Note: the PDK is modified. The flow below ran on IHP SG13G2 with a modified .lib file, in which the cells' delays, pin capacitances and power were randomly rescaled. The results are therefore not those of the original IHP SG13G2. The other PDK files (.lef, .gds, wire RC) are unchanged.

`config.mk`:
```
export PLATFORM = ihp-sg13g2
export DESIGN_NAME = event_packetizer
export DESIGN_NICKNAME = d
export VERILOG_FILES = /design/src/rtl/event_packetizer.sv
export SDC_FILE = /design/constraint.sdc
export NUM_CORES = 1
export LEC_CHECK = 0
export BUFFER_PORTS_ARGS = -buffer_cell sg13g2_buf_2
export CORE_ASPECT_RATIO = 0.5
export CORE_MARGIN = 22
export CORE_UTILIZATION = 54
export DETAILED_ROUTE_END_ITERATION = 7
export GPL_TIMING_DRIVEN = 0
export LIB_FILES = /design/modified/sg13g2_stdcell_typ_1p20V_25C.lib
export PLACE_DENSITY = 0.82
export SLEW_MARGIN = 5
export SYNTH_ARGS = -nofsm -noshare
export SYNTH_HDL_FRONTEND = slang
export SYNTH_SLANG_ARGS = --single-unit
```
`constraint.sdc`:
```
create_clock -name clk -period 1.85 [get_ports clk]
set_input_delay 0.2775 -clock clk [delete_from_list [all_inputs] [get_ports clk]]
set_output_delay 0.2775 -clock clk [all_outputs]
set_load 0.1 [all_outputs]
```
`src/rtl/event_packetizer.sv`:
```
// Event packetizer: pops 64-bit DVS events from a FIFO, discards events whose
// coordinates fall outside the sensor frame, and emits each kept event as two RAVENS words.
module event_packetizer #(
  parameter int DVS_WIDTH_PXLS  = 346,
  parameter int DVS_HEIGHT_PXLS = 260,
  parameter int EVENT_BITS      = 64,
  parameter int RAVENS_PKT_BITS = 32
) (
  input  logic                       clk,
  input  logic                       rst,
  input  logic                       en,
  input  logic                       queue_empty,
  output logic                       queue_rd_en,
  input  logic [EVENT_BITS-1:0]      queue_rd_data,
  output logic [RAVENS_PKT_BITS-1:0] pkt_data,
  output logic                       pkt_valid,
  input  logic                       pkt_ready,
  output logic                       pkt_last,
  output logic [15:0]                drop_count
);

  localparam int TS_BITS    = 45;
  localparam int COORD_BITS = 9;
  localparam int Y_LSB      = TS_BITS + 1;
  localparam int X_LSB      = Y_LSB + COORD_BITS;

  typedef enum logic [1:0] {IDLE, FETCH, SEND_HI, SEND_LO} state_t;

  state_t                r_state;
  state_t                w_next_state;
  logic [EVENT_BITS-1:0] r_event;
  logic [15:0]           r_drop_count;
  logic [COORD_BITS-1:0] w_in_x;
  logic [COORD_BITS-1:0] w_in_y;
  logic                  w_out_of_range;
  logic                  w_can_fetch;
  logic [31:0]           w_word_hi;
  logic [31:0]           w_word_lo;

  assign w_in_x = queue_rd_data[X_LSB +: COORD_BITS];
  assign w_in_y = queue_rd_data[Y_LSB +: COORD_BITS];
  assign w_out_of_range = (32'(w_in_x) >= 32'(DVS_WIDTH_PXLS)) ||
                          (32'(w_in_y) >= 32'(DVS_HEIGHT_PXLS));

  // Gating the pop with rst keeps the first fetch after the reset is released.
  assign w_can_fetch = en && !queue_empty && !rst;

  assign w_word_hi = {r_event[X_LSB +: COORD_BITS], r_event[Y_LSB +: COORD_BITS],
                      r_event[TS_BITS], r_event[TS_BITS-1:32]};
  assign w_word_lo = r_event[31:0];
  assign drop_count = r_drop_count;

  // NOTE: sequential state uses non-blocking assignments so every flop samples
  // the pre-edge values regardless of process ordering.
  always_ff @(posedge clk) begin
    if (rst) begin
      r_state <= IDLE;
    end else begin
      r_state <= w_next_state;
    end
  end

  always_ff @(posedge clk) begin
    if (rst) begin
      r_event      <= '0;
      r_drop_count <= '0;
    end else if (r_state == FETCH) begin
      r_event <= queue_rd_data;
      if (w_out_of_range && (r_drop_count != 16'hFFFF)) begin
        r_drop_count <= r_drop_count + 16'd1;
      end
    end
  end

  // NOTE: every combinational output gets a default first, otherwise paths
  // that skip an assignment infer a latch.
  always_comb begin
    w_next_state = r_state;
    case (r_state)
      IDLE:    if (w_can_fetch) w_next_state = FETCH;
      FETCH:   w_next_state = w_out_of_range ? IDLE : SEND_HI;
      SEND_HI: if (pkt_ready) w_next_state = SEND_LO;
      SEND_LO: if (pkt_ready) w_next_state = w_can_fetch ? FETCH : IDLE;
      default: w_next_state = IDLE;
    endcase
  end

  always_comb begin
    queue_rd_en = 1'b0;
    pkt_valid   = 1'b0;
    pkt_last    = 1'b0;
    pkt_data    = '0;
    case (r_state)
      IDLE: queue_rd_en = w_can_fetch;
      SEND_HI: begin
        pkt_valid = 1'b1;
        pkt_data  = RAVENS_PKT_BITS'(w_word_hi);
      end
      SEND_LO: begin
        pkt_valid   = 1'b1;
        pkt_last    = 1'b1;
        pkt_data    = RAVENS_PKT_BITS'(w_word_lo);
        queue_rd_en = w_can_fetch && pkt_ready;
      end
      default: ;
    endcase
    // Nothing is offered during a reset cycle, so an interrupted event never completes.
    if (rst) begin
      pkt_valid = 1'b0;
      pkt_last  = 1'b0;
      pkt_data  = '0;
    end
  end

endmodule
```
`ihp-sg13g2_excerpts/config.mk`:
```
# Some lines of ihp-sg13g2/config.mk
# A value set with ?= is a default, which the design's own settings replace.
export DONT_USE_CELLS += \
sg13g2_lgcp_1 \
sg13g2_sighold \
sg13g2_slgcp_1 \
sg13g2_dfrbp_2
export IO_PLACER_V ?= Metal2
export IO_PLACER_H ?= Metal3
export CORE_MARGIN ?= 17.5
export PLACE_DENSITY ?= 0.65
export MIN_ROUTING_LAYER    ?= Metal2
export MAX_ROUTING_LAYER    ?= Metal5
```
`ihp-sg13g2_excerpts/tech.lef`:
```
# Some lines of ihp-sg13g2/lef/sg13g2_tech.lef
LAYER Metal1
  TYPE ROUTING ;
  DIRECTION HORIZONTAL ;
  PITCH 0.42 ;
  WIDTH 0.16 ;
END Metal1
LAYER Metal2
  TYPE ROUTING ;
  DIRECTION VERTICAL ;
  PITCH 0.48 ;
  WIDTH 0.20 ;
END Metal2
LAYER Metal3
  TYPE ROUTING ;
  DIRECTION HORIZONTAL ;
  PITCH 0.42 ;
  WIDTH 0.20 ;
END Metal3
LAYER Metal4
  TYPE ROUTING ;
  DIRECTION VERTICAL ;
  PITCH 0.48 ;
  WIDTH 0.20 ;
END Metal4
LAYER Metal5
  TYPE ROUTING ;
  DIRECTION HORIZONTAL ;
  PITCH 0.42 ;
  WIDTH 0.20 ;
END Metal5
# Some lines of ihp-sg13g2/lef/sg13g2_stdcell.lef
SITE CoreSite
  CLASS CORE ;
  SIZE 0.48 BY 3.78 ;
END CoreSite
```
`ihp-sg13g2_excerpts/setRC.tcl`:
```
# Some lines of ihp-sg13g2/setRC.tcl
# Resistance in kohm and capacitance in pF, per um of wire. Final timing uses extracted values instead.
set_layer_rc -layer Metal2 -resistance 2.53519E-03 -capacitance 1.69121E-04
set_layer_rc -layer Metal3 -resistance 1.54329E-03 -capacitance 1.82832E-04
set_layer_rc -layer Metal4 -resistance 6.31424E-04 -capacitance 1.66454E-04
set_layer_rc -layer Metal5 -resistance 6.84051E-04 -capacitance 8.57431E-05
set_wire_rc -signal -resistance 2.07259E-03 -capacitance 1.73072E-04
set_wire_rc -clock -resistance 2.48603E-03 -capacitance 1.44812E-04
```
`ihp-sg13g2_excerpts/modified/cells.lib`:
```
/* modified .lib (not the original values) */
/* Excerpt of the modified library that the flow read. Cells: for some kinds of gate, the type with
   the most total area after synthesis of the first run. Some cells of the worst setup path after
   synthesis of the first run are included. Delay tables are given for some arcs of that path, cut
   to the rows and columns near its slews and loads. Further tables are examples, with their first
   few index points only. Everything else is left out. */
/* /design/modified/sg13g2_stdcell_typ_1p20V_25C.lib (modified) */
library (sg13g2_stdcell_typ_1p20V_25C) {
  delay_model : table_lookup;
  capacitive_load_unit (1,pf);
  leakage_power_unit : "1pW";
  time_unit : "1ns";
  voltage_unit : "1V";
  nom_voltage : 1.2;
  power_lut_template (POWER_7x7ds1) {
    variable_1 : input_transition_time;
    variable_2 : total_output_net_capacitance;
  }
  lu_table_template (TIMING_DELAY_7x7ds1) {
    variable_1 : input_net_transition;
    variable_2 : total_output_net_capacitance;
  }
  power_lut_template (passive_POWER_7x1ds1) {
    variable_1 : input_transition_time;
  }
  cell (sg13g2_a21oi_1) {
    area : 9.072;
    cell_leakage_power : 120.201;
    pin (Y) {
      direction : "output";
      function : "!((A1*A2)+B1)";
      timing () {
        related_pin : "A1";
        timing_sense : negative_unate;
        timing_type : combinational;
        cell_rise (TIMING_DELAY_7x7ds1) {
          index_1 ("0.0186, 0.0966, 0.174");
          index_2 ("0.001, 0.0234");
          values ( \
            "0.0637979, 0.243036", \
            "0.098801, 0.28718", \
            "0.117962, 0.324295" \
          );
        }
      }
      internal_power () {
        related_pin : "B1";
        rise_power (POWER_7x7ds1) {
          index_1 ("0.0186, 0.0966, 0.174");
          index_2 ("0.001, 0.0234, 0.039");
          values ( \
            "0.00211659, 0.00253889, 0.00249994", \
            "0.00206049, 0.00230401, 0.00234934", \
            "0.00220583, 0.00223176, 0.00228792" \
          );
        }
      }
    }
    pin (A1) {
      direction : "input";
      capacitance : 0.00328517;
    }
    pin (A2) {
      direction : "input";
      capacitance : 0.00332394;
    }
    pin (B1) {
      direction : "input";
      capacitance : 0.00313734;
    }
  }
  cell (sg13g2_and2_1) {
    area : 9.072;
    pin (X) {
      direction : "output";
      function : "(A*B)";
      timing () {
        related_pin : "A";
        timing_sense : positive_unate;
        timing_type : combinational;
        cell_rise (TIMING_DELAY_7x7ds1) {
          index_1 ("0.0966, 0.174");
          index_2 ("0.001, 0.0234, 0.039");
          values ( \
            "0.114245, 0.195164, 0.245772", \
            "0.138749, 0.220626, 0.271496" \
          );
        }
      }
    }
    pin (A) {
      direction : "input";
      capacitance : 0.00226288;
    }
    pin (B) {
      direction : "input";
      capacitance : 0.00225715;
    }
  }
  cell (sg13g2_and4_1) {
    area : 14.5152;
    cell_leakage_power : 236.978;
    pin (X) {
      direction : "output";
      function : "(A*B*C*D)";
    }
    pin (A) {
      direction : "input";
      capacitance : 0.0021091;
    }
    pin (B) {
      direction : "input";
      capacitance : 0.00222125;
    }
    pin (C) {
      direction : "input";
      capacitance : 0.00221716;
    }
    pin (D) {
      direction : "input";
      capacitance : 0.00222424;
    }
  }
  cell (sg13g2_buf_1) {
    area : 7.2576;
    cell_leakage_power : 129.071;
    pin (X) {
      direction : "output";
      function : "A";
      timing () {
        related_pin : "A";
        timing_sense : positive_unate;
        timing_type : combinational;
        cell_rise (TIMING_DELAY_7x7ds1) {
          index_1 ("0.0186, 0.0966");
          index_2 ("0.001, 0.0234");
          values ( \
            "0.0700783, 0.162594", \
            "0.116994, 0.210411" \
          );
        }
      }
    }
    pin (A) {
      direction : "input";
      capacitance : 0.00219549;
    }
  }
  cell (sg13g2_buf_4) {
    area : 14.5152;
    pin (X) {
      direction : "output";
      function : "A";
      timing () {
        related_pin : "A";
        timing_sense : positive_unate;
        timing_type : combinational;
        cell_rise (TIMING_DELAY_7x7ds1) {
          index_1 ("0.0186, 0.0966");
          index_2 ("0.001, 0.0936");
          values ( \
            "0.0999164, 0.206526", \
            "0.158712, 0.266989" \
          );
        }
      }
    }
    pin (A) {
      direction : "input";
      capacitance : 0.00359109;
    }
  }
  cell (sg13g2_dfrbpq_1) {
    area : 48.9888;
    cell_leakage_power : 495.201;
    pin (Q) {
      direction : "output";
      function : "IQ";
      timing () {
        related_pin : "CLK";
        timing_sense : non_unate;
        timing_type : rising_edge;
        cell_rise (TIMING_DELAY_7x7ds1) {
          index_1 ("0.0186, 0.0966, 0.174");
          index_2 ("0.001, 0.0234");
          values ( \
            "0.207895, 0.294669", \
            "0.257864, 0.345404", \
            "0.292004, 0.379383" \
          );
        }
      }
    }
    pin (CLK) {
      direction : "input";
      capacitance : 0.00290816;
      internal_power () {
        rise_power (passive_POWER_7x1ds1) {
          index_1 ("0.0186, 0.0966");
          values ( \
            "0.0108259, 0.0104473" \
          );
        }
      }
    }
    pin (D) {
      direction : "input";
      capacitance : 0.0014906;
    }
    pin (RESET_B) {
      direction : "input";
      capacitance : 0.00534099;
    }
    ff (IQ,IQN) {
      clear : "RESET_B'";
      clocked_on : "CLK";
      next_state : "D";
    }
  }
  cell (sg13g2_inv_1) {
    area : 5.4432;
    cell_leakage_power : 78.124;
    pin (Y) {
      direction : "output";
      function : "!(A)";
      timing () {
        related_pin : "A";
        timing_sense : negative_unate;
        timing_type : combinational;
        cell_rise (TIMING_DELAY_7x7ds1) {
          index_1 ("0.0186, 0.0966");
          index_2 ("0.001, 0.0234, 0.039");
          values ( \
            "0.0250889, 0.103574, 0.156327", \
            "0.0485967, 0.155402, 0.210257" \
          );
        }
      }
    }
    pin (A) {
      direction : "input";
      capacitance : 0.00275275;
    }
  }
  cell (sg13g2_mux2_1) {
    area : 18.144;
    cell_leakage_power : 194.608;
    pin (X) {
      direction : "output";
      function : "(!S*A0)+(S*A1)";
      timing () {
        related_pin : "A0";
        timing_sense : positive_unate;
        timing_type : combinational;
        cell_rise (TIMING_DELAY_7x7ds1) {
          index_1 ("0.0186, 0.0966, 0.174");
          index_2 ("0.001, 0.0234, 0.039");
          values ( \
            "0.0956479, 0.181146, 0.234887", \
            "0.138643, 0.224544, 0.278402", \
            "0.167901, 0.254883, 0.308914" \
          );
        }
      }
    }
    pin (A0) {
      direction : "input";
      capacitance : 0.00241908;
    }
    pin (A1) {
      direction : "input";
      capacitance : 0.00250961;
    }
    pin (S) {
      direction : "input";
      capacitance : 0.00439377;
    }
  }
  cell (sg13g2_nand2_1) {
    area : 7.2576;
    cell_leakage_power : 94.2449;
    pin (Y) {
      direction : "output";
      function : "!(A*B)";
      timing () {
        related_pin : "A";
        timing_sense : negative_unate;
        timing_type : combinational;
        cell_rise (TIMING_DELAY_7x7ds1) {
          index_1 ("0.0186, 0.0966");
          index_2 ("0.001, 0.0234, 0.039");
          values ( \
            "0.0270344, 0.103364, 0.154814", \
            "0.0520097, 0.15412, 0.207406" \
          );
        }
      }
      internal_power () {
        related_pin : "B";
        rise_power (POWER_7x7ds1) {
          index_1 ("0.0186, 0.0966");
          index_2 ("0.001, 0.0234, 0.039");
          values ( \
            "0.00109335, 0.00117604, 0.00116221", \
            "0.00100784, 0.00109974, 0.00110265" \
          );
        }
      }
    }
    pin (A) {
      direction : "input";
      capacitance : 0.0024819;
    }
    pin (B) {
      direction : "input";
      capacitance : 0.00256118;
    }
  }
  cell (sg13g2_nor2_1) {
    area : 7.2576;
    cell_leakage_power : 106.142;
    pin (Y) {
      direction : "output";
      function : "!(A+B)";
    }
    pin (A) {
      direction : "input";
      capacitance : 0.00264539;
    }
    pin (B) {
      direction : "input";
      capacitance : 0.00253958;
    }
  }
  cell (sg13g2_nor2b_1) {
    area : 9.072;
    pin (Y) {
      direction : "output";
      function : "!(A+!B_N)";
      timing () {
        related_pin : "A";
        timing_sense : negative_unate;
        timing_type : combinational;
        cell_fall (TIMING_DELAY_7x7ds1) {
          index_1 ("0.0186, 0.0966");
          index_2 ("0.001, 0.0234");
          values ( \
            "0.0218649, 0.0737125", \
            "0.0430792, 0.119788" \
          );
        }
      }
    }
    pin (A) {
      direction : "input";
      capacitance : 0.00254343;
    }
    pin (B_N) {
      direction : "input";
      capacitance : 0.00197136;
    }
  }
  cell (sg13g2_nor4_1) {
    area : 10.8864;
    pin (Y) {
      direction : "output";
      function : "!(A+B+C+D)";
      timing () {
        related_pin : "B";
        timing_sense : negative_unate;
        timing_type : combinational;
        cell_rise (TIMING_DELAY_7x7ds1) {
          index_1 ("0.0186, 0.0966");
          index_2 ("0.039, 0.0648, 0.108");
          values ( \
            "0.561058, 0.863887, 1.37066", \
            "0.587948, 0.891238, 1.39861" \
          );
        }
      }
    }
    pin (A) {
      direction : "input";
      capacitance : 0.00259847;
    }
    pin (B) {
      direction : "input";
      capacitance : 0.00261261;
    }
    pin (C) {
      direction : "input";
      capacitance : 0.00258593;
    }
    pin (D) {
      direction : "input";
      capacitance : 0.00246435;
    }
  }
  cell (sg13g2_o21ai_1) {
    area : 9.072;
    cell_leakage_power : 196.292;
    pin (Y) {
      direction : "output";
      function : "!((A1+A2)*B1)";
      timing () {
        related_pin : "A1";
        timing_sense : negative_unate;
        timing_type : combinational;
        cell_rise (TIMING_DELAY_7x7ds1) {
          index_1 ("0.0186, 0.0966, 0.174");
          index_2 ("0.001, 0.0234");
          values ( \
            "0.0655047, 0.219154", \
            "0.0934413, 0.250911", \
            "0.111606, 0.27809" \
          );
        }
      }
    }
    pin (A1) {
      direction : "input";
      capacitance : 0.00394471;
    }
    pin (A2) {
      direction : "input";
      capacitance : 0.0039085;
    }
    pin (B1) {
      direction : "input";
      capacitance : 0.00375527;
    }
  }
  cell (sg13g2_or3_1) {
    area : 12.7008;
    cell_leakage_power : 121.923;
    pin (X) {
      direction : "output";
      function : "(A+B+C)";
      timing () {
        related_pin : "A";
        timing_sense : positive_unate;
        timing_type : combinational;
        cell_rise (TIMING_DELAY_7x7ds1) {
          index_1 ("0.0186, 0.0966");
          index_2 ("0.001, 0.0234");
          values ( \
            "0.0942523, 0.193008", \
            "0.153945, 0.253276" \
          );
        }
      }
    }
    pin (A) {
      direction : "input";
      capacitance : 0.00326873;
    }
    pin (B) {
      direction : "input";
      capacitance : 0.00318481;
    }
    pin (C) {
      direction : "input";
      capacitance : 0.00302788;
    }
  }
  cell (sg13g2_tiehi) {
    area : 7.2576;
    cell_leakage_power : 67.3567;
    pin (L_HI) {
      direction : "output";
      function : "1";
    }
  }
}
```
(results with the modified .lib)
* Word level (Yosys, flattened, before mapping) *
Index checks and enable logic that the tools add are counted.
Widths: inputs -> output; s select.

word-level totals
  bits of input ports = 69
  register bits after elaboration = 82
  word-level logic and storage cells = 37

cells by class
  equal/unequal tests = 7
  magnitude comparators = 2
  add/sub/neg operators = 1
  muxes and demuxes = 13
  reduce and logical (&&, ||, !) cells = 11

operators with widths
  kind                   count
  $pmux 32 s2            1
  $mux 32                1
  $ge 9x9->1 const B     2
  $add 16x1->16 const B  1
  $ne 16x16->1 const B   1
  $mux 2                 4
  $pmux 2 s4             1
  $ne 2x2->1 const B     3
  $mux 1                 5
  $eq 2x2->1 const B     2
  $logic_and 1x1->1      4
  $reduce_and 3->1       1
  $eq 2x1->1 const B     1
  $logic_not 1->1        2
  $logic_not 2->1        1
  $pmux 1 s2             1
  $reduce_and 2->1       1
  $reduce_or 2->1        1
  $logic_or 1x1->1       1

* Logic depth before layout (Yosys ltp) *
Gate-level depths: netlist of the first run.

  depth after elaboration = 6
  gate-level depth with buffers = 7

* Worst setup path after synthesis of the first run *
Ideal clock, no wire load.

  kind = reg2out
  from = reg r_state[0]
  to = out queue_rd_en
  arrival = 1993 ps
  cell stages (with the launch flop) = 6
  required time = 1572 ps
  slack = -421 ps
  path buffers = 2
  path through = dfrbpq_1 buf_4 buf_1 and2_1 nor2b_1 nor4_1

between the ends
  word-level cells in the longest chain between the ends = 2
  elaborated cells on any way between the ends = 3
  classes of those cells = eq/ne: 1; mux: 1; reduce/logical: 1

RTL lines
  what                                                  RTL line  text
  from (decl)                                           29        state_t r_state;
  from (signal assigned)                                59        r_state <= w_next_state;
  $eq 2x2->1 / $logic_not 2->1 (equally long branches)  93        case (r_state)
  $pmux 1 s2 *                                          93
  to (decl)                                             13        output logic queue_rd_en,

Every way passes the cells marked *; elsewhere a longest branch is shown, timed or not.

* Worst setup path after layout of the first run *
  from = reg r_state[0]
  to = reg r_event[51]

between the ends
  word-level cells in the longest chain between the ends = 1

RTL lines
  what                  RTL line  text
  $eq 2x1->1            67        end else if (r_state == FETCH) begin
  to (signal assigned)  68        r_event <= queue_rd_data;
  to (decl)             31        logic [EVENT_BITS-1:0] r_event;

No other way between the ends.
A chain may end at the register's enable or synchronous reset.

* Cells and area after synthesis of the first run, for the excerpt's cell types *
instances and area
  cell type         count  total area (um^2)
  dfrbpq_1          82     4017.1
  nand2_1           164    1190.2
  a21oi_1           103    934.4
  buf_1             34     246.8
  nor2_1            14     101.6
  mux2_1            5      90.7
  and4_1            5      72.6
  o21ai_1           8      72.6
  nor2b_1           7      63.5
  or3_1             5      63.5
  buf_4             4      58.1
  and2_1            5      45.4
  inv_1             5      27.2
  nor4_1            1      10.9
  tiehi             1      7.3
  other types (16)  74     782.0
  total             517    7783.7

* Cell delays on the worst setup path before layout of the first run *
Ideal clock, no wire load.

start of the path
  kind = reg2out
  clock arrival at the launching flip-flop = 0.0000 ns

arc by arc
  cell type  pins      edges         slew at the input (ns)  load (pF)  arc delay (ns)  arrival at the output (ns)
  dfrbpq_1   CLK to Q  rise to rise  0.0000                  0.0037     0.2066          0.2066
  buf_4      A to X    rise to rise  0.0368                  0.0195     0.1350          0.3416
  buf_1      A to X    rise to rise  0.0527                  0.0228     0.1808          0.5225
  and2_1     A to X    rise to rise  0.1428                  0.0058     0.1464          0.6689
  nor2b_1    A to Y    rise to fall  0.0478                  0.0057     0.0426          0.7114
  nor4_1     B to Y    fall to rise  0.0322                  0.1000     1.2817          1.9931

at the end point
  arrival = 1.9931 ns
  required time = 1.5725 ns
  slack = -0.4206 ns

(results with the modified .lib)
==> metrics.txt, run 1 <==
Overflow after GRT=0; CP required=2060 ps; tap cells=0; Layout Cells excl Fill=between 800 and 900; GRT Total Usage=11.59%; CTS Hold Bufs=0; final hold vios=0; ANT nets after route=0; Skew-Pair Late Insertion Delay=440 ps; placed cell count=~750; Final Max Slew Viols=0; final wirelength=around 26000 um; worst hold-check path type=in2reg; r2r worst-path depth=9; WS Path Type=reg2reg; DIE AREA=between 20000 and 30000 um^2; Final Cycle Share=109.4%; number of max-cap violations=0; failing checks=max-fanout violations, negative setup slack; number of library cell types mapped by synthesis=31; RR Endpoint=r_event[51]; Sequential Area=4039 um^2; hold path startpoint=queue_rd_data[13]; routed via count=around 5000; CTS tree=built; CTS sink cnt=82; Cell Area, Synth=around 8000 um^2; Core Util, Final=a little under nine tenths; largest net degree at the start of global routing=17; Final min period=slightly above 2000 ps; pre-CTS setup slack=-549.3 ps; area of the multi-input gates=roughly 3700 um^2; die width=213.8 um; Placer Congestion=around 0.51; first-pass GRT wire length=34920 um; Initial Util=between 50% and 60%; max_slew headroom=a little over four fifths; initial antenna violation count=0; Worst-Margin Slew=about 380 ps; initial drt markers=approximately 450; Die Ht=128.9 um; setup tns final=-3735 ps; IO Port Bufs=118; via/cell ratio=a little over 6; # IOs=120; final worst slack=-173.4 ps; Mapped Cells=517; DRT Pass-1 Iters=4; syn avg cell area=about 15 um^2; nets@finish=858; crit path max fanout=8; unrepaired setup endpoints after global routing=true; post-synthesis sequential area ratio=about half; synth-to-layout area growth=56.08%; Ant. Diodes=0; reg-to-reg critical path startpoint=r_state[0]; crit path from=r_state[0]; Core Footprint=14090 um^2; skew final=roughly 6.2 ps; commonest non-fill, non-tap cell in the layout=nand2_1; CP Capture Type=flip-flop; Core Rows=22; Hold Worst Slack=roughly 80 ps; Synth Warn #=1; FMAX=~500 MHz; Clock Pin Slew Worst Setup and Hold Paths=roughly 50 ps; WL per Instance=between 30 and 40 um; Clock Tree Buf Depth=2; htree depth=4; CP Data Arrival Time=roughly 2200 ps; number of buffers created by CTS=17; leakage=~0.29 uW; Final setup viols=52; max-fanout violation count=1; clock root buffer=buf_8; commonest non-fill, non-tap cells in the layout=nand2_1 (142), buf_2 (99), tiehi (82); startpoint types=flip-flop; Worst VDD drop=6345 uV; # fillers=around 410; end of the critical path=r_event[51]; number of global-route vias before repair=around 4700; status=finished, violations left; Reg2Reg Setup Slack=-170 ps; layout cell share with drive strength beyond 1=34.16%; HPWL Detailed=about 16000 um; DRC violation count after routing=0; Synth Register Bits=between 80 and 90; Power Density=392.8 nW/um^2; worst hold path depth=3
final cells by class:
class	instances	share of cell area [%]
tie cells	82	4.898
flip-flops and latches	82	33.24
repair buffers	176	20.10
inverters	5	0.2240
plain buffers	40	4.630
clock buffers	18	6.228
clock inverters	14	0.6272
multi-input cells	385	30.05
layer usage:
layer   wire length [um]  up-vias  global-route usage (%)
Metal1                 -     2253                       -
Metal2             12890     2336                   30.65
Metal3             10420      330                   16.52
Metal4              2507        2                   1.319
Metal5                33        -                       0
report_power, final:
part	total [uW]	switching, uW	internal [uW]
sequential	2430	22.9	2410
combinational	372	214	158
clock	1970	646	1320
repair_timing:
| item | CTS | global route |
|---|---|---|
| resized for setup | 178 | 57 |
| endpoints found under the setup margin | 55 | 79 |
| endpoints found under the hold margin | 0 | 0 |
| setup buffers | 12 | 10 |
| pin swaps | 23 | 24 |
worst min-delay path by stage:
stage	to	slack (ps)
after floorplan	r_event[0]	380
after global placement	r_event[6]	390
after detailed placement	r_event[31]	390
after CTS	r_event[5]	50
after global routing	r_event[13]	60
final	r_event[13]	80
registers in the layout, indices dropped and copies added, names as in the netlist:
| name | count |
|---|---|
| drop_count | 16 |
| r_event | 64 |
| r_state | 2 |
synth_stat cells (all sizes together):
cell type,n,area (um^2)
nand3b,1,12.70
nor3,8,72.58
mux2,5,90.72
or3,5,63.50
a221oi,2,29.03
nor4,2,32.66
nand4,5,54.43
a21oi,107,992.5
dfrbpq,82,4017
a22oi,1,10.85
nor2b,7,63.50
nand2b,36,326.6
and3,3,38.10
or4,1,14.52
tiehi,1,7.258
o21ai,8,72.58
and4,5,72.58
nand2,164,1190
inv,5,27.22
a21o,1,12.70
nand3,4,36.29
and2,6,56.25
buf,44,388.3
nor2,14,101.6
critical path, stage by stage, from the launching register on:
cell and delay, ps:
dfrbpq_2 330, buf_8 160, buf_1 110, nand2b_1 130, buf_2 190, buf_4 200
buf_2 190, buf_8 160, nand2_1 120, a21oi_1 210
stage by stage:
stage                     power (uW)  cell area [um^2]
final                           4772             12150
after detailed placement        2706              9734
after floorplan                 2586              8402
after global routing            4873             12150
after CTS                       4685             11800
after global placement          2678              9473
cells by family after synthesis:
logic type,synth area share [%]
AO/OA/AOI/OAI,14.36
other,0.09324
buffers and inverters,5.338
AND/OR/NAND/NOR,27.44
flip-flops,51.61
multiplexers,1.166
No activity file was read; power rests on OpenSTA's default activity.
==> run 2: changes to the inputs <==
Settings changed: CELL_PAD_IN_SITES_DETAIL_PLACEMENT set to 0, CELL_PAD_IN_SITES_GLOBAL_PLACEMENT set to 1, CORE_UTILIZATION 54 to 42, PLACE_DENSITY 0.82 to unset, PLACE_DENSITY_LB_ADDON set to 0.1.
(results with the modified .lib)
==> run 2 against run 1 <==
The flow still finishes with violations (max-fanout violations, negative setup slack). Setup slack better by 81 ps. Clock power about the same. Utilization shrank 21 points. Die area rose by 20%. Fmax grew 4.2%. Clock skew barely moved. Global-route usage shrank 3.3 points. Power down 1.8%. Combinational power down 14%. First-iteration DRC count is 51% lower. Critical path type is now reg2out.
==> metrics.txt, run 2 (synthesis results as in run 1) <==
commonest non-fill, non-tap cells in the layout=nand2_1 (145), buf_2 (103), tiehi (82); # IOs=120 (unchanged); unrepaired setup endpoints after global routing=true; Power Density=393.5 nW/um^2 (+0.18%); DIE AREA=33180 um^2 (+20%); HPWL Detailed=16150 um (+2.8%); WL per Instance=25.93 um (-20%); final hold vios=0 (unchanged); max FFs per register=64 (unchanged); Placer Congestion=0.5252 (+2.5%); worst hold path depth=3 (unchanged); CTS tree=built; initial antenna violation count=0 (unchanged); Slowest-stage cell, CP=dfrbpq_2; Cell Chain, Critical Path=buf_8 > buf_16 > buf_16 > buf_16 > buf_16 > nand2_1 > a21oi_2 > buf_8; Clock Pin Slew Worst Setup and Hold Paths=50 ps (about the same); Skew-Pair Late Insertion Delay=430 ps (about the same); clock root buffer=buf_8; crit path from=r_state[0]; tap cells=0 (unchanged); Core Util, Final=65.64% (-21 points); FMAX=514.8 MHz (+4.2%); via/cell ratio=5.215 (-15%); worst hold-check path type=in2reg; Hold Worst Slack=81.32 ps (+1.452 ps); largest net degree at the start of global routing=17 (unchanged); reg-to-reg critical path startpoint=r_state[0]; Initial Util=42.90% (-12 points); Ant. Diodes=0 (unchanged); hold path startpoint=queue_rd_data[28]; die width=236.5 um (+11%); IO Port Bufs=118 (unchanged); Final setup viols=32 (-38%); most repeated library cell on the critical path=buf_16; CP Data Arrival Time=1660 ps (-570 ps); failing checks=max-fanout violations, negative setup slack; WS Path Type=reg2out; Final Max Slew Viols=0 (unchanged); CP required=1570 ps (-490 ps); CTS Hold Bufs=0 (unchanged); final wirelength=20670 um (-20%); max_slew headroom=86.67% (+1.9 points); Placement Cell Area=9734 um^2 (unchanged); Die Ht=140.3 um (+8.8%); nets@finish=853 (-0.58%); Clock Tree Buf Depth=2 (unchanged); number of buffers created by CTS=17 (unchanged); pre-CTS setup slack=-657.3 ps (-108.0 ps); post-route design area=11910 um^2 (-2.0%); initial drt markers=219 (-51%); startpoint types=flip-flop; Core Footprint=18140 um^2 (+29%); layout cell share with drive strength beyond 1=32.87% (-1.3 points); Core Rows=25 (+14%); most flop-heavy register=r_event; DRC violation count after routing=0 (unchanged); Worst VDD drop=29340 uV (+360%); CP Buf/Inv Count=6 (unchanged); CTS sink cnt=82 (unchanged); number of max-cap violations=0 (unchanged); DRT Pass-1 Iters=4 (unchanged); total power=4686 uW (-1.8%); htree depth=4 (unchanged); Final min period=1942 ps (-81.00 ps); max-fanout violation count=1 (unchanged); ANT nets after route=0 (unchanged); commonest non-fill, non-tap cell in the layout=nand2_1; r2r worst-path depth=9 (unchanged); Top Family by Delay on Critical Path=buffers and inverters; status=finished, violations left; Final Cycle Share=105.0% (-4.4 points); crit path max fanout=8 (unchanged); CP Capture Type=output port; slowest stage delay, CP=260 ps (-70 ps); final worst slack=-92.40 ps (+81.00 ps); skew final=6.076 ps (-0.1033 ps); Worst-Margin Slew=334.3 ps (-48.58 ps); GRT Total Usage=8.318% (-3.3 points); first-pass GRT wire length=30870 um (-12%); leakage=0.5555 uW (+91%); number of global-route vias before repair=4389 (-6.5%); Overflow after GRT=0 (unchanged); synth-to-layout area growth=53.01%; routed via count=4156 (-16%); WP depth=8 (-1)
run 2: cell count changes in the layout (fill, tap and decap cells not counted), moves of 3 or more:
cell / previous run / this run
a21oi_1: 68 / 71
a21oi_2: 39 / 36
buf_2: 99 / 103
buf_4: 9 / 12
buf_8: 60 / 48
nand2_1: 142 / 145
nand2_2: 22 / 19
run 2: where the power goes:
group          switching [uW]  total [uW]  internal, uW
Combinational             180         321           141
Clock                     617        1940          1320
Sequential               17.6        2430          2410
run 2: area by class of cell:
cell class	count	area (um^2)
Fill cell	914	6234
Tie cell	82	595.1
Timing Repair Buffer	169	2306
Buffer	42	495.3
Multi-Input combinational cell	385	3614
Clock inverter	14	76.20
Inverter	5	27.22
Clock buffer	18	756.6
Sequential cell	82	4039
run 2: path summary, 6_finish.rpt:
path / to / slack (ps)
setup / recovery: pkt_data[18] / -90
hold / removal: r_event[28] / 80
setup reg to reg: drop_count[8] / 90
hold reg to reg: r_event[15] / 410
run 2: tightest hold or removal path: cells and delay by family:
kind | cells | cell delay (ps)
buf+inv | 1 | 80
simple gates | 1 | 40
compound gates | 1 | 70
run 2: layer usage:
| metal | track usage, % | vias up | wire [um] |
|---|---|---|---|
| Metal4 | 0 | 0 | 339 |
| Metal1 | - | 2237 | - |
| Metal5 | 0 | - | 0 |
| Metal2 | 20.89 | 1853 | 11470 |
| Metal3 | 13.25 | 66 | 8859 |
run 2: metrics by stage:
stage                     setup TNS [ps]  instances
after floorplan                    -6798        598
after global placement             -6463        716
after detailed placement          -22730        752
after CTS                          -3109        793
after global routing               -5374        797
final                              -1936        797
run 2: timing repair:
action                                  CTS  global route
setup buffers                            11             4
endpoints found under the setup margin   77            83
pin swaps                                19            23
gates resized for setup                 171            35
==> run 3: changes to the inputs <==
--- a/constraint.sdc
+++ b/constraint.sdc
@@ -3,2 +3,2 @@
 set_output_delay 0.2775 -clock clk [all_outputs]
-set_load 0.1 [all_outputs]
+set_load 0.02 [all_outputs]
(results with the modified .lib)
==> run 3 against run 2 <==
The run still ends with max-fanout violations, negative setup slack unresolved. Utilization decreased by 0.42 points. Sequential cell count is the same. First-iteration DRC count decreased by 15%. Setup slack improved by 46 ps. Count of clock-buffer cells in the layout decreased by 1. Via count decreased by 0.24%. Power is 0.66% lower. Critical path depth unchanged. Clock power about the same. Cell count unchanged. Combinational power down 4%. Critical path type unchanged. Largest cell class unchanged. Highest routed layer is now Metal5.
==> metrics.txt, run 3 (synthesis results as in run 1) <==
status=finished, violations left; failing checks=max-fanout violations, negative setup slack; crit path from=r_state[0]; CP required=1570 ps (about the same); Slowest-stage cell, CP=dfrbpq_1; Reg2Reg Setup Slack=30 ps (-60 ps); Overflow after GRT=0 (unchanged); RR Endpoint=drop_count[10]; r2r worst-path depth=9 (unchanged); synth-to-layout area growth=52.03%; CTS tree=built; Initial Util=42.90% (unchanged); CP Data Arrival Time=1620 ps (-40 ps); ANT nets after route=0 (unchanged); # IOs=120 (unchanged); Clock Tree Buf Depth=2 (unchanged); unrepaired setup endpoints after global routing=true; DRT Pass-1 Iters=4 (unchanged); slowest stage delay, CP=260 ps (about the same); clock root buffer=buf_8; max-fanout violation count=1 (unchanged); layout cell share with drive strength beyond 1=31.49% (-1.4 points); Cell Chain, Critical Path=buf_8 > buf_16 > buf_16 > buf_16 > buf_16 > nand2_2 > a21oi_2 > buf_8; FMAX=527.2 MHz (+2.4%); commonest non-fill, non-tap cell in the layout=nand2_1; Worst VDD drop=12000 uV (-59%); Clock Pin Slew Worst Setup and Hold Paths=50 ps (about the same); htree depth=4 (unchanged); IO Port Bufs=118 (unchanged); CP Capture Type=output port; Power Density=393.4 nW/um^2 (about the same); first-pass GRT wire length=30360 um (-1.7%); nets@finish=854 (+0.12%); commonest non-fill, non-tap cells in the layout=nand2_1 (140), buf_2 (111), tiehi (82); Top Family by Delay on Critical Path=buffers and inverters; Ant. Diodes=0 (unchanged); CTS sink cnt=82 (unchanged); Final Max Slew Viols=0 (unchanged); Core Footprint=18140 um^2 (unchanged); end of the critical path=pkt_data[26]; Skew-Pair Late Insertion Delay=440 ps (about the same); most repeated library cell on the critical path=buf_16; initial antenna violation count=0 (unchanged); WS Path Type=reg2out; final hold vios=0 (unchanged); skew final=8.374 ps (+2.298 ps); area of the multi-input gates=3620 um^2 (+0.15%); most flop-heavy register=r_event; die width=236.5 um (unchanged); CTS Hold Bufs=0 (unchanged); post-route design area=11830 um^2 (-0.64%); routed via count=4146 (-0.24%); DIE AREA=33180 um^2 (unchanged); number of max-cap violations=0 (unchanged); Worst-Margin Slew=269.6 ps (-64.75 ps); Placer Congestion=0.5168 (-1.6%); final worst slack=-46.89 ps (+45.52 ps); crit path max fanout=8 (unchanged); DRC violation count after routing=0 (unchanged); final wirelength=20140 um (-2.6%); Layout Cells excl Fill=797 (unchanged); Final setup viols=25 (-22%); Placement Cell Area=9703 um^2 (-0.32%); GRT Total Usage=8.182% (-0.14 points); max FFs per register=64 (unchanged); number of buffers created by CTS=17 (unchanged); Die Ht=140.3 um (unchanged); largest net degree at the start of global routing=17 (unchanged); Sequential Area=4019 um^2 (-0.49%); worst hold-check path type=in2reg; Core Rows=25 (unchanged); placed cell count=752 (unchanged); # fillers=919 (+0.55%); Final min period=1897 ps (-45.52 ps); startpoint types=flip-flop; reg-to-reg critical path startpoint=r_state[0]; Final Cycle Share=102.5% (-2.5 points); via/cell ratio=5.202 (-0.24%); WP depth=8 (unchanged); WL per Instance=25.27 um (-2.6%); CP Buf/Inv Count=6 (unchanged); leakage=0.5561 uW (about the same); HPWL Detailed=16030 um (-0.76%); initial drt markers=187 (-15%); number of global-route vias before repair=4426 (+0.84%); max_slew headroom=89.25% (+2.6 points); tap cells=0 (unchanged)
run 3: worst min path at each step:
stage / start / endpoint / slack [ps] / cells past startpoint
6_report: queue_rd_data[46] / r_event[46] / 70 / 3
5_1_grt: queue_rd_data[5] / r_event[5] / 40 / 3
4_1_cts: queue_rd_data[34] / r_event[34] / 50 / 3
3_5_place_dp: r_event[5] / r_event[5] / 390 / 2
3_3_place_gp: r_event[13] / r_event[13] / 390 / 2
2_1_floorplan: r_event[0] / r_event[0] / 380 / 2
run 3: area by class of cell:
type / instances / share of cell area (%)
Inverter: 5 / 0.2300
Clock buffer: 17 / 6.332
Buffer: 42 / 4.738
Sequential cell: 82 / 33.96
Multi-Input combinational cell: 385 / 30.59
Clock inverter: 14 / 0.6440
Tie cell: 82 / 5.029
Timing Repair Buffer: 170 / 18.48
run 3: through the flow:
step	util, %	worst slack (ps)	setup TNS (ps)	hold slack (ps)	power (uW)
after CTS	62.83	-68.14	-1205	46.21	4662
after global routing	65.22	-132.5	-3176	38.23	4790
after floorplan	-	141.8	0	376.4	2574
final	65.22	-46.89	-373.1	72.55	4655
after global placement	52.04	-134.0	-2539	387.6	2673
after detailed placement	53.48	-523.3	-19640	393.3	2697
run 3: timing repair:
item / in CTS / in global routing
endpoints found under the setup margin: 81 / 80
pin swaps: 21 / 29
resized for setup: 117 / 52
setup buffers: 13 / 3
endpoints found under the hold margin: 0 / 0
run 3: where the power goes:
part,switching (uW),total [uW],internal (uW)
Sequential,17.8,2430,2410
Combinational,167,307,140
Clock,606,1920,1310
run 3: per-layer routing:
metal,wire length [um],GRT usage [%]
Metal2,11340,20.50
Metal3,8634,13.07
Metal4,159,0
Metal5,3,0
run 3: worst min-delay path, delay by kind of cell:
| kind | cells | cell delay, ps |
|---|---|---|
| AND/OR/NAND/NOR | 1 | 40 |
| buffers and inverters | 1 | 80 |
| AO/OA/AOI/OAI | 1 | 70 |
